[config.mk]
export PLATFORM = ihp-sg13g2
export DESIGN_NAME = wb_sdr_arbiter
export DESIGN_NICKNAME = d
export VERILOG_FILES = /design/src/rtl/wb_sdr_arbiter.sv
export SDC_FILE = /design/constraint.sdc
export NUM_CORES = 1
export LEC_CHECK = 0
export BUFFER_PORTS_ARGS = -buffer_cell sg13g2_buf_4
export CAP_MARGIN = 20
export CELL_PAD_IN_SITES_DETAIL_PLACEMENT = 1
export CELL_PAD_IN_SITES_GLOBAL_PLACEMENT = 1
export CORE_ASPECT_RATIO = 0.7
export CORE_UTILIZATION = 28
export DETAILED_ROUTE_END_ITERATION = 12
export PLACE_DENSITY = 0.95
export SLEW_MARGIN = 10
export SYNTH_ARGS = -nofsm -noshare
export SYNTH_HDL_FRONTEND = slang
export SYNTH_SLANG_ARGS = --single-unit
export TNS_END_PERCENT = 5
[constraint.sdc]
create_clock -name wb_clk_i -period 3.5 [get_ports wb_clk_i]
set_input_delay 0.175 -clock wb_clk_i [delete_from_list [all_inputs] [get_ports wb_clk_i]]
set_output_delay 0.175 -clock wb_clk_i [all_outputs]
set_load 0.05 [all_outputs]
[src/rtl/wb_sdr_arbiter.sv]
// wb_sdr_arbiter: round-robin Wishbone arbiter with per-grant beat count and ack watchdog
module wb_sdr_arbiter #(
  parameter int NM = 2,
  parameter int AW = 26,
  parameter int DW = 32,
  parameter int TIMEOUT = 255,
  localparam int SW = DW / 8,
  localparam int IW = $clog2(NM),
  localparam int TW = $clog2(TIMEOUT + 1)
) (
  input  logic               wb_clk_i,
  input  logic               wb_rst_i,
  input  logic [NM-1:0]      m_cyc_i,
  input  logic [NM-1:0]      m_stb_i,
  input  logic [NM-1:0]      m_we_i,
  input  logic [NM*AW-1:0]   m_addr_i,
  input  logic [NM*DW-1:0]   m_dat_i,
  input  logic [NM*SW-1:0]   m_sel_i,
  input  logic [NM*3-1:0]    m_cti_i,
  output logic [NM-1:0]      m_ack_o,
  output logic [DW-1:0]      m_dat_o,
  output logic               s_cyc_o,
  output logic               s_stb_o,
  output logic               s_we_o,
  output logic [AW-1:0]      s_addr_o,
  output logic [DW-1:0]      s_dat_o,
  output logic [SW-1:0]      s_sel_o,
  output logic [2:0]         s_cti_o,
  input  logic               s_ack_i,
  input  logic [DW-1:0]      s_dat_i,
  output logic [NM-1:0]      grant_o,
  output logic [15:0]        beat_cnt_o,
  output logic               timeout_o
);
  typedef enum logic {IDLE, BUSY} state_t;
  state_t state_q, state_d;
  logic [NM-1:0] grant_q, grant_d;
  logic [IW-1:0] idx_q, idx_d, ptr_q, ptr_d, win;
  logic [15:0] beat_q, beat_d;
  logic [TW-1:0] wd_q, wd_d;
  logic timeout_q, timeout_d, found, busy;
  logic [NM-1:0] req;
  assign busy = state_q == BUSY;
  assign req = m_cyc_i & m_stb_i;
  assign s_cyc_o = busy & m_cyc_i[idx_q];
  assign s_stb_o = s_cyc_o & m_stb_i[idx_q];
  assign s_we_o = busy & m_we_i[idx_q];
  assign s_addr_o = busy ? m_addr_i[idx_q*AW +: AW] : '0;
  assign s_dat_o = busy ? m_dat_i[idx_q*DW +: DW] : '0;
  assign s_sel_o = busy ? m_sel_i[idx_q*SW +: SW] : '0;
  assign s_cti_o = busy ? m_cti_i[idx_q*3 +: 3] : '0;
  assign m_ack_o = {NM{s_ack_i}} & grant_q & m_cyc_i;
  assign m_dat_o = s_dat_i;
  assign grant_o = grant_q;
  assign beat_cnt_o = beat_q;
  assign timeout_o = timeout_q;
  // first requester at or after ptr, wrapping
  always_comb begin
    found = 1'b0;
    win = '0;
    for (int k = 0; k < NM; k++) begin
      if (!found && req[(int'(ptr_q) + k) % NM]) begin
        found = 1'b1;
        win = IW'((int'(ptr_q) + k) % NM);
      end
    end
  end
  always_comb begin
    state_d = state_q;
    grant_d = grant_q;
    idx_d = idx_q;
    ptr_d = ptr_q;
    beat_d = beat_q;
    if (!busy && found) begin
      state_d = BUSY;
      grant_d = '0;
      grant_d[win] = 1'b1;
      idx_d = win;
      beat_d = '0;
    end else if (busy && !m_cyc_i[idx_q]) begin
      state_d = IDLE;
      grant_d = '0;
      ptr_d = idx_q == IW'(NM - 1) ? '0 : idx_q + 1'b1;
    end else if (busy && s_ack_i && s_stb_o && !(&beat_q)) begin
      beat_d = beat_q + 1'b1;
    end
    wd_d = (s_stb_o && !s_ack_i) ? (wd_q == TW'(TIMEOUT) ? wd_q : wd_q + 1'b1) : '0;
    timeout_d = timeout_q | (wd_d == TW'(TIMEOUT));
  end
  always_ff @(posedge wb_clk_i) begin
    if (wb_rst_i) begin
      state_q <= IDLE;
      grant_q <= '0;
      idx_q <= '0;
      ptr_q <= '0;
      beat_q <= '0;
      wd_q <= '0;
      timeout_q <= 1'b0;
    end else begin
      state_q <= state_d;
      grant_q <= grant_d;
      idx_q <= idx_d;
      ptr_q <= ptr_d;
      beat_q <= beat_d;
      wd_q <= wd_d;
      timeout_q <= timeout_d;
    end
  end
endmodule

# Yosys cells after proc, flatten, opt, wreduce, memory -nomap -nowiden
# Index checks and enable logic that the tools add are counted.
[totals]
reg_bits = 30
[op_classes]
addsub = 4
mul = 2
n_lt_le_gt_ge = 5
n_eq_ne = 2
shifts = 4
n_mux = 28
n_bitwise = 10
n_reduce_logical = 18
[op_table]
columns = ["operator", "n"]
rows = [
  ["64-bit by 7-bit indexed part select with 32-bit output", 1],
  ["52-bit by 7-bit indexed part select with 26-bit output", 1],
  ["32-bit 2-to-1 mux", 1],
  ["26-bit 2-to-1 mux", 1],
  ["1-bit 2-to-1 mux", 19],
  ["16-bit by 1-bit adder with 16-bit output (second input constant)", 1],
  ["8-bit equality test (second input constant)", 2],
  ["8-bit 2-to-1 mux", 2],
  ["16-bit AND reduction", 1],
  ["8-bit by 1-bit adder with 8-bit output (second input constant)", 1],
  ["1-bit logical AND", 8],
  ["8-bit by 4-bit indexed part select with 4-bit output", 1],
  ["2-bit bitwise AND", 3],
  ["1-bit by 2-bit less-than comparator with 1-bit output (second input constant)", 3],
  ["6-bit by 4-bit indexed part select with 3-bit output", 1],
  ["1-bit zero test", 5],
  ["1-bit by 4-bit multiplier with 5-bit output (second input constant)", 1],
  ["2-bit 2-to-1 mux", 2],
  ["4-bit 2-to-1 mux", 1],
  ["2-bit AND reduction", 2],
  ["1-bit bitwise AND", 3],
  ["2-bit by 3-bit less-than comparator with 1-bit output (second input constant)", 1],
  ["1-bit by 2-bit multiplier with 3-bit output (second input constant)", 1],
  ["3-bit 2-to-1 mux", 1],
  ["other kinds (8)", 10],
]

# Depth between registers and ports, before layout
# Gate-level depths: netlist of the first run.
[depth]
ltp_word = 12
mapped_depth = 7
ltp_nobuf = 5

# Least setup slack after synthesis of the first run
# OpenSTA, ideal clock, no wires.
[synth_path]
path_kind = "reg-to-reg"
startpoint = "reg beat_q[1] (netlist: beat_cnt_o[1])"
endpoint = "reg beat_q[1] (netlist: beat_cnt_o[1])"
t_arrival_ps = 1253
setup_slack_ps = 2122
stages_incl_launch_ff = 7
synth_period_minus_slack_ps = 1378
cell_sequence = "dfrbpq_1 -> nand3_1 -> or4_1 -> buf_4 -> o21ai_1 -> or3_1 -> a21oi_1"
[synth_between]
elab_chain_len = 4
word_cells_on_any_way = 5
[synth_lines]
columns = ["item", "line_no", "text"]
rows = [
  ["from (decl)", "39", "logic [15:0] beat_q, beat_d;"],
  ["from (signal assigned)", "104", "beat_q <= beat_d;"],
  ["branches (longest 4 deep; another with 16-bit by 1-bit adder with 16-bit output)", "--", ""],
]
# Parallel ways; which one is timed is not known.
# A chain may end at the register's enable or synchronous reset.

# Worst setup path after layout of the first run
[layout_path]
startpoint = "reg idx_q"
endpoint = "out s_dat_o[24]"
[layout_between]
elab_chain_len = 2
[layout_lines]
columns = ["item", "line_no", "text"]
rows = [
  ["from (decl)", "38", "logic [IW-1:0] idx_q, idx_d, ptr_q, ptr_d, win;"],
  ["from (signal assigned)", "102", "idx_q <= idx_d;"],
  ["64-bit by 7-bit indexed part select with 32-bit output", "49", "assign s_dat_o = busy ? m_dat_i[idx_q*DW +: DW] : '0;"],
  ["32-bit 2-to-1 mux", "49", ""],
  ["to (decl)", "26", "output logic [DW-1:0] s_dat_o,"],
]
# No other way between the ends.

==> summary.txt, run 1 <==
Setup path
  • Critical Path Source Type: flip-flop
  • Cell mode on critical path: buf_1
  • FF-to-FF End: beat_cnt_o[1]
  • Critical path class: flip-flop to output pin
  • Setup slack, reg-to-reg: 1.96 ns
  • Crit-path max cell delay: ~0.20 ns
  • FF-to-FF Start: beat_cnt_o[1]
  • CP max FO: 8
  • Crit-path cells: buf_1 > buf_1 > buf_1 > buf_1 > buf_1 > buf_1 > nand2_1 > a21oi_1 > buf_4
  • Worst Path Arrival: 1.71 ns
  • Worst reg2reg path depth: 5
  • Slowest CP cell: dfrbpq_1
  • Crit. End Element: output pin
  • Required arrival time at the worst endpoint: approximately 3.3 ns

Synth
  • Cell taking the most area after synthesis: dfrbpq_1
  • Most common cell in the netlist: nand2_1
  • Ys Warns: 1
  • Yosys cell types: 27
  • Syn Inst Count: 420
  • Avg Synthesized Cell Area: ~11 um^2
  • Synthesized area: 4750 um^2
  • Area share of the largest cell type after synthesis: 31.0%
  • Yosys reg bits: 30
  • Synth area leaders: dfrbpq_1 (31%), nand2_1 (22%), a21oi_1 (16%), buf_1 (8.6%), xnor2_1 (4.0%)
  • Sequential-to-total area share from yosys stat: approximately 31%
  • Synth Flop Type: dfrbpq_1
  • Synth cell count leaders: nand2_1 (141), a21oi_1 (82), buf_1 (56)

Power and ir drop
  • PwrDens: 131 nW/um^2
  • Peak VDD IR: 1.68 mV
  • Overall Power: 1.09 mW
  • Leak: about 500 nW

Global routing
  • GR Util Metal4: 0.119%
  • Gr ovfl total: 0
  • Metal3 Usage GRT: between 10% and 20%
  • All-layer global routing usage: 9.62%
  • Vias in the first global route: 3792
  • Global route hottest layer: Metal2
  • Largest net degree at the start of global routing: 9
  • Global-route wire length before repair: 29.1 mm
  • Global Route Metal2 Usage: a little over a quarter
  • Initial antenna violation count: 0

Flow run
  • MaxCap Viol Count: 0

Timing
  • Max-slew violations: 0
  • Final Hold Vio Count: 0
  • Final min period: between 1.5 and 2 ns
  • Final Setup Violations: 0
  • Clock skew: 0.00206 ns
  • Slew margin rel.: 82.4%
  • Fin Setup TNS: 0 ns
  • Fmax: roughly 530 MHz
  • Final setup margin: 1.62 ns
  • Worst slew pin tran: 0.442 ns
  • RSZ-0062 raised after global routing: no
  • Final period utilization: 53.8%
  • Max-fanout violation count: 0

Final layout
  • Post-route cell area: 8290 um^2
  • Area delta synth->final: 74.7%
  • Sequential cell area: roughly 1500 um^2
  • Ant diodes: 0
  • NumNets Final: 834
  • Final-layout fill cell count: 1240
  • Share of cells above drive strength 1: 35.7%
  • Multi-input combinational cell area: 2780 um^2

Placed design
  • GPL Wtd Cong: ~0.59
  • Setup WS pre-CTS: around 1.8 ns
  • Post-DP HPWL: 17.2 mm
  • I/O Buffers: 227
  • Dpl cell area: a little over 8000 um^2

Clocking
  • Setup bufs post-CTS: 0
  • Clock latency on the worst-skew pair: approximately 0.17 ns
  • H-tree depth: 3
  • CTS Buf Count: 9
  • Clock transition at path regs: roughly 0.020 ns
  • Clk buf depth: 2
  • Number of clock sinks: 30
  • Clk Tree Root Cell: buf_8
  • Hold buffers post-CTS: 0
  • CTS resizes: 0
  • CTS tree: done

Outcome
  • Outcome: finished, final reports clean

Route
  • Via count: 3537
  • Final WL: ~19 mm
  • Iter 0 DRT Violations: 207
  • Pre-Repair DR Iteration Count: 4
  • Vias per std cell: between 5 and 6
  • DRC viols: 0
  • Detailed-route wire length per cell: 29.3 um
  • Antenna-violating nets left: 0

Worst hold path
  • WHS Path Cells: 2
  • Hold path start: wb_rst_i
  • Hold EP: busy
  • Hold Crit Class: primary input to flip-flop

Floorplan
  • Area of the core: 16400 um^2
  • N_taps: 0
  • Starting density of the core: between 20% and 30%
  • Rows: 28
  • Top-level port count: ~290
  • Die height: 144 um
  • Die Wd: 191 um
  • Die ar.: ~27000 um^2
==> worst max-delay path by stage <==
| stage | start | slack [ns] | end |
|---|---|---|---|
| after global routing | idx_q | 1.45 | s_dat_o[24] |
| after detailed placement | idx_q | 1.80 | s_dat_o[24] |
| final | idx_q | 1.62 | s_dat_o[24] |
| after global placement | idx_q | 1.91 | s_addr_o[4] |
| after floorplan | beat_cnt_o[1] | 2.12 | beat_cnt_o[1] |
| after CTS | idx_q | 1.61 | s_dat_o[24] |
==> power by group <==
group	total [mW]	internal, mW	switching (mW)
logic	0.324	0.145	0.179
registers	0.475	0.471	0.00329
clock network	0.290	0.190	0.100
==> stage by stage <==
| stage | util (%) | hold slack, ns | cells |
|---|---|---|---|
| after detailed placement | 49.2 | 0.312 | 652 |
| final | 50.5 | 0.149 | 663 |
| after global routing | 50.5 | 0.135 | 663 |
| after floorplan | - | 0.228 | 449 |
| after CTS | 50.5 | 0.142 | 663 |
| after global placement | 49.2 | 0.299 | 652 |
==> cell usage in the layout (no fill, tap or decap), types with 3 or more instances in the layout <==
cell	Yosys	layout
nor2_1	19	19
nor3_1	11	11
and2_1	6	6
nand4_1	4	4
xnor2_1	13	13
inv_1	10	12
nor4_1	7	7
a21o_1	3	3
buf_8	0	9
buf_1	56	35
nand2_1	141	141
buf_4	1	227
dfrbpq_1	30	30
nand3b_1	4	4
o21ai_1	9	9
nand3_1	8	8
tiehi	1	30
a21oi_1	82	82
==> area by class of cell <==
class,count,area share (%)
Multi-Input combinational cell,320,33.5
Timing Repair Buffer,262,42.8
Clock buffer,9,2.56
Sequential cell,30,17.7
Tie cell,30,2.63
Clock inverter,2,0.131
Inverter,10,0.657
==> critical path, delay by kind of cell, from the launching register on <==
kind	cells	cell delay, ns
AO/OA/AOI/OAI	1	0.11
buffers and inverters	7	1.14
flip-flops	1	0.20
AND/OR/NAND/NOR	1	0.10
==> routing by layer <==
layer,routed length [um],share of wire (%)
Metal4,404,2.1
Metal5,0,0
Metal2,11100,57
Metal3,7960,41
==> sequential cells by signal, summed over array words and instances, names as in the netlist <==
register    cells
idx_q           1
grant_o         2
ptr_q           1
wd_q            8
busy            1
timeout_o       1
beat_cnt_o     16
==> logic make-up (layout without fill, tap and decap cells) <==
family	Yosys count	in the layout	synth area share [%]
XOR/XNOR	14	14	4.28
multiplexers	1	1	0.382
other	1	30	0.153
AO/OA/AOI/OAI	94	94	18.2
flip-flops	30	30	31.0
buffers and inverters	69	283	10.4
AND/OR/NAND/NOR	211	211	35.6
No activity file was read; power rests on OpenSTA's default activity.
==> inputs of run 2 (changes only) <==
--- a/config.mk
+++ b/config.mk
@@ -10,9 +10,9 @@
 export CELL_PAD_IN_SITES_DETAIL_PLACEMENT = 1
 export CELL_PAD_IN_SITES_GLOBAL_PLACEMENT = 1
 export CORE_ASPECT_RATIO = 0.7
-export CORE_UTILIZATION = 28
+export CORE_UTILIZATION = 23
 export DETAILED_ROUTE_END_ITERATION = 12
-export PLACE_DENSITY = 0.95
+export PLACE_DENSITY = 0.87
 export SLEW_MARGIN = 10
 export SYNTH_ARGS = -nofsm -noshare
 export SYNTH_HDL_FRONTEND = slang
==> constraint.sdc (replaced) <==
create_clock -name wb_clk_i -period 1.6 [get_ports wb_clk_i]
set_input_delay 0.08 -clock wb_clk_i [delete_from_list [all_inputs] [get_ports wb_clk_i]]
set_output_delay 0.08 -clock wb_clk_i [all_outputs]
set_load 0.05 [all_outputs]
==> run 2 against run 1 <==
Combinational power increased by 120%. Register-to-register slack got worse by 1.8 ns. Critical path depth decreased by 3. Clock skew decreased by 0.00051 ns. Flip-flop and latch count unchanged. Routed wire length increased by 2.0%. Via count increased by 0.48%. Worst hold slack got worse by 0.097 ns. Clock-buffer cell count unchanged. Final cell count increased by 0.90%. Power increased by 120%. Critical path type unchanged. Critical endpoint is now s_dat_o[27].
==> summary.txt, run 2 (same netlist as run 1, synthesis figures left out) <==
Power and ir drop
  • Clk pwr share: 26.5% (-0.2 points)
  • Pint: 1.77 mW (+120%)
  • Net switching power: 620 uW (+120%)
  • Overall Power: 2.39 mW (+120%)
  • Gate power share: 30.0% (+0.3 points)
  • Switch share: 26.0% (about the same)
  • Sequential power share: 43.6% (about the same)
  • PwrDens: 286 nW/um^2 (+120%)
  • Peak VDD IR: 2.29 mV (+36%)
  • Leak: 728 nW (+45%)

Timing
  • Worst slew pin tran: 0.411 ns (-0.0302 ns)
  • Slew margin rel.: 83.6% (+1.2 points)
  • Max-fanout violation count: 0 (unchanged)
  • Fin Setup TNS: 0 ns (unchanged)
  • Final Setup Violations: 0 (unchanged)
  • Final Hold Vio Count: 0 (unchanged)
  • Final min period: between 1 and 1.5 ns
  • Clock skew: 0.00155 ns (-0.000505 ns)
  • Final period utilization: 91.4%
  • Max-slew violations: 0 (unchanged)
  • RSZ-0062 raised after global routing: no
  • Fmax: 684 MHz

Clocking
  • Clk Tree Root Cell: buf_8
  • Clock transition at path regs: 0.02 ns (about the same)
  • Number of clock sinks: 30 (unchanged)
  • CTS Buf Count: 9 (unchanged)
  • H-tree depth: 3 (unchanged)
  • Clk buf depth: 2 (unchanged)
  • Setup bufs post-CTS: 0 (unchanged)
  • CTS tree: done
  • Clock latency on the worst-skew pair: 0.17 ns (about the same)

Final layout
  • Max reg flops: 16 (unchanged)
  • Most common cell after layout, fill and taps aside: buf_4
  • Share of cells above drive strength 1: 36.0% (+0.28 points)
  • Area delta synth->final: 76.1%
  • Commonest cells after routing, fill and taps aside: buf_4 (228), nand2_1 (141), a21oi_1 (82), buf_1 (38)
  • NumNets Final: 840 (+0.72%)
  • Ant diodes: 0 (unchanged)

Route
  • Vias per std cell: 5.31 (-0.42%)
  • DRC viols: 0 (unchanged)
  • Iter 0 DRT Violations: 186 (-10%)
  • Detailed-route wire length per cell: 29.7 um (+1.1%)
  • Via count: 3554 (+0.48%)
  • Final WL: 19.8 mm (+2.0%)
  • Antenna-violating nets left: 0 (unchanged)
  • Pre-Repair DR Iteration Count: 4 (unchanged)

Floorplan
  • Starting density of the core: 23.6% (-5.3 points)
  • Die Wd: 207 um (+8.4%)
  • Rows: 31 (+11%)
  • N_taps: 0 (unchanged)
  • Die height: 155 um (+7.8%)
  • Area of the core: 20100 um^2 (+22%)
  • Die ar.: 32100 um^2 (+17%)
  • Top-level port count: 292 (unchanged)

Outcome
  • Outcome: finished, final reports clean

Global routing
  • Gr ovfl total: 0 (unchanged)
  • All-layer global routing usage: 8.17% (-1.4 points)
  • Global-route wire length before repair: 29.4 mm (+1.2%)
  • Initial antenna violation count: 0 (unchanged)
  • Vias in the first global route: 3788 (-0.11%)
  • Largest net degree at the start of global routing: 9 (unchanged)

Flow run
  • MaxCap Viol Count: 0 (unchanged)

Setup path
  • Critical Path Source Type: flip-flop
  • Required arrival time at the worst endpoint: 1.52 ns (-1.80 ns)
  • Worst Path Arrival: 1.38 ns (-0.33 ns)
  • CP max FO: 8 (unchanged)
  • Crit. End Element: output pin
  • Critical path class: flip-flop to output pin

Placed design
  • Post-DP HPWL: 17.5 mm (+1.7%)
  • I/O Buffers: 227 (unchanged)
  • GPL Wtd Cong: 0.589 (-0.96%)

Worst hold path
  • Hold Crit Class: primary input to flip-flop
## run 2: layout make-up
cell class / count / area (um^2)
Fill cell: 1524 / 11700
Timing Repair Buffer: 268 / 3620
Multi-Input combinational cell: 320 / 2780
Sequential cell: 30 / 1470
Tie cell: 30 / 218
Clock buffer: 9 / 212
Inverter: 10 / 56.2
Clock inverter: 2 / 10.9
## run 2: power by group through the flow
stage               registers (mW)  logic [mW]  clock network (mW)
global route                  1.04       0.766               0.682
detailed placement            1.05       0.718                   0
finish                        1.04       0.717               0.632
floorplan                     1.05       0.407                   0
global placement              1.05       0.696                   0
CTS                           1.04       0.721               0.648
## run 2: per-layer routing
metal / global-route usage, % / wire, um / up-vias
Metal5: 0 / 0 / -
Metal4: 0.0279 / 228 / 0
Metal3: 11.3 / 7780 / 47
Metal2: 22.7 / 11800 / 1657
Metal1: - / - / 1850
## run 2: path summary, 6_finish.rpt
kind,from,endpoint,slack (ns),cells after the start
max,idx_q,s_dat_o[27],0.14,6
min,wb_rst_i,ptr_q,0.05,2
max reg2reg,beat_cnt_o[5],beat_cnt_o[2],0.18,5
min reg2reg,timeout_o,timeout_o,0.32,1
## run 2: repair_timing
item,4_1_cts,5_1_grt
hold buffers,0,0
setup endpoints to repair,0,3
gates resized for setup,0,2
## run 2: per-stage QoR
| step | area, um^2 | util [%] | hold slack [ns] | instances | worst slack (ns) |
|---|---|---|---|---|---|
| finish | 8360 | 41.6 | 0.0516 | 669 | 0.137 |
| global route | 8360 | 41.6 | 0.0430 | 669 | 0.00436 |
| CTS | 8360 | 41.6 | 0.0440 | 669 | 0.0917 |
| detailed placement | 8130 | 40.5 | 0.160 | 658 | 0.201 |
| global placement | 8130 | 40.5 | 0.160 | 658 | 0.296 |
| floorplan | 4960 | - | 0.133 | 449 | 0.222 |
## run 2: critical path: stages, from the launching register on
cell and delay (ns):
dfrbpq_1 0.28, buf_1 0.16, buf_1 0.19, buf_1 0.22
nand2_1 0.10, a21oi_1 0.10, buf_4 0.16
==> inputs of run 3 (changes only) <==
--- a/config.mk
+++ b/config.mk
@@ -12,6 +12,7 @@
 export CORE_ASPECT_RATIO = 0.7
 export CORE_UTILIZATION = 23
 export DETAILED_ROUTE_END_ITERATION = 12
+export MAX_ROUTING_LAYER = Metal4
 export PLACE_DENSITY = 0.87
 export SLEW_MARGIN = 10
 export SYNTH_ARGS = -nofsm -noshare
==> run 3 against run 2 <==
First-iteration DRC count decreased by 14%. Via count decreased by 0.14%. Register-to-register slack about the same. Critical path depth unchanged. Critical path type unchanged. Largest cell class unchanged. Highest routed layer unchanged.
==> summary.txt, run 3 (same netlist as run 1, synthesis figures left out) <==
Timing
  • Fin Setup TNS: 0 ns (unchanged)
  • Worst slew pin tran: 0.420 ns (+0.00912 ns)
  • Final hold slack: 0.0525 ns (+0.000864 ns)
  • Final min period: 1.47 ns (+0.00359 ns)
  • Final period utilization: 91.6% (+0.22 points)
  • Fmax: 682 MHz (-0.25%)
  • Slew margin rel.: 83.2% (-0.36 points)
  • Final Hold Vio Count: 0 (unchanged)
  • RSZ-0062 raised after global routing: no
  • Clock skew: 0.00157 ns (+0.0000131 ns)
  • Max-fanout violation count: 0 (unchanged)
  • Max-slew violations: 0 (unchanged)
  • Final Setup Violations: 0 (unchanged)

Floorplan
  • Die ar.: 32100 um^2 (unchanged)
  • Rows: 31 (unchanged)
  • N_taps: 0 (unchanged)
  • Die Wd: 207 um (unchanged)
  • Area of the core: 20100 um^2 (unchanged)
  • Top-level port count: 292 (unchanged)
  • Die height: 155 um (unchanged)
  • Starting density of the core: 23.6% (unchanged)

Route
  • Vias per std cell: 5.30 (-0.14%)
  • Antenna-violating nets left: 0 (unchanged)
  • Via count: 3549 (-0.14%)
  • DRC viols: 0 (unchanged)
  • Pre-Repair DR Iteration Count: 4 (unchanged)
  • Iter 0 DRT Violations: 160 (-14%)
  • Final WL: 19.8 mm (-0.11%)
  • Detailed-route wire length per cell: 29.6 um (-0.11%)

Outcome
  • Outcome: finished, final reports clean

Clocking
  • Number of clock sinks: 30 (unchanged)
  • CTS Buf Count: 9 (unchanged)
  • Clk buf depth: 2 (unchanged)
  • Clock transition at path regs: 0.03 ns (about the same)
  • Clock latency on the worst-skew pair: 0.17 ns (about the same)
  • CTS tree: done
  • H-tree depth: 3 (unchanged)
  • Clk Tree Root Cell: buf_8
  • Setup bufs post-CTS: 0 (unchanged)
  • Hold buffers post-CTS: 0 (unchanged)

Setup path
  • Critical path class: flip-flop to output pin
  • Critical Path Source Type: flip-flop
  • FF-to-FF Start: beat_cnt_o[5]
  • Worst Path Arrival: 1.39 ns (about the same)
  • CP max FO: 8 (unchanged)
  • Required arrival time at the worst endpoint: 1.52 ns (about the same)
  • Crit. End Element: output pin
  • Worst reg2reg path depth: 5 (unchanged)
  • Beginning of the critical path: idx_q

Final layout
  • Share of cells above drive strength 1: 36.0% (unchanged)
  • NumNets Final: 840 (unchanged)
  • Area delta synth->final: 76.1% (unchanged)
  • Most common cell after layout, fill and taps aside: buf_4
  • Ant diodes: 0 (unchanged)
  • Core Util, Final: 41.6% (unchanged)
  • Max reg flops: 16 (unchanged)
  • Commonest cells after routing, fill and taps aside: buf_4 (228), nand2_1 (141), a21oi_1 (82), buf_1 (38)
  • Fin cells: 669 (unchanged)

Global routing
  • Largest net degree at the start of global routing: 9 (unchanged)
  • Gr ovfl total: 0 (unchanged)
  • Vias in the first global route: 3819 (+0.82%)
  • Initial antenna violation count: 0 (unchanged)
  • All-layer global routing usage: 11.3% (+3.1 points)
  • Global-route wire length before repair: 29.5 mm (+0.17%)

Power and ir drop
  • Peak VDD IR: 2.29 mV (about the same)
  • PwrDens: 286 nW/um^2 (about the same)
  • Overall Power: 2.39 mW (about the same)
  • Leak: 728 nW (unchanged)

Worst hold path
  • WHS Path Cells: 2 (unchanged)
  • Hold Crit Class: primary input to flip-flop
  • Hold path start: wb_rst_i

Placed design
  • Post-DP HPWL: 17.5 mm (unchanged)
  • I/O Buffers: 227 (unchanged)
  • Placed cells: 658 (unchanged)
  • GPL Wtd Cong: 0.740 (+26%)

Flow run
  • MaxCap Viol Count: 0 (unchanged)
==> run 3: cell counts in the layout (fill, tap and decap cells not counted) <==
Identical to the previous run, type by type.
==> run 3: layout make-up <==
class                      count  area (um^2)
inverter                      10         56.2
tie                           30          218
clock buffer                   9          212
multi-input combinational    320         2780
fill                        1524        11700
clock inverter                 2         10.9
timing repair buffer         268         3620
sequential                    30         1470
==> run 3: final timing paths <==
check	endpoint	slack [ns]
setup / recovery	s_dat_o[27]	0.13
hold / removal	ptr_q	0.05
setup reg to reg	beat_cnt_o[2]	0.18
hold reg to reg	timeout_o	0.32
==> run 3: layer usage <==
metal | routed length, um | GRT usage (%)
Metal2 | 11800 | 22.6
Metal4 | 258 | 0.0279
Metal3 | 7730 | 11.3
Metal5 | 0 | -
==> run 3: critical path, stage by stage, from the launching register on <==
cell and delay [ns]:
dfrbpq_1 0.28, buf_1 0.17, buf_1 0.19, buf_1 0.22, nand2_1 0.10, a21oi_1 0.10, buf_4 0.16
==> run 3: where the power goes <==
part           internal [mW]  switching, mW
clock                  0.415          0.214
sequential              1.03        0.00954
combinational          0.322          0.394
total                   1.77          0.618
==> run 3: what timing repair did <==
item / CTS / global route
hold endpoints to repair: 0 / 0
setup endpoints to repair: 0 / 3
gates resized for setup: 0 / 2
==> run 3: metrics by stage <==
step	worst slack [ns]	instance area, um^2
detailed placement	0.201	8130
global route	0.00431	8360
floorplan	0.222	4960
global placement	0.296	8130
finish	0.134	8360
CTS	0.0917	8360
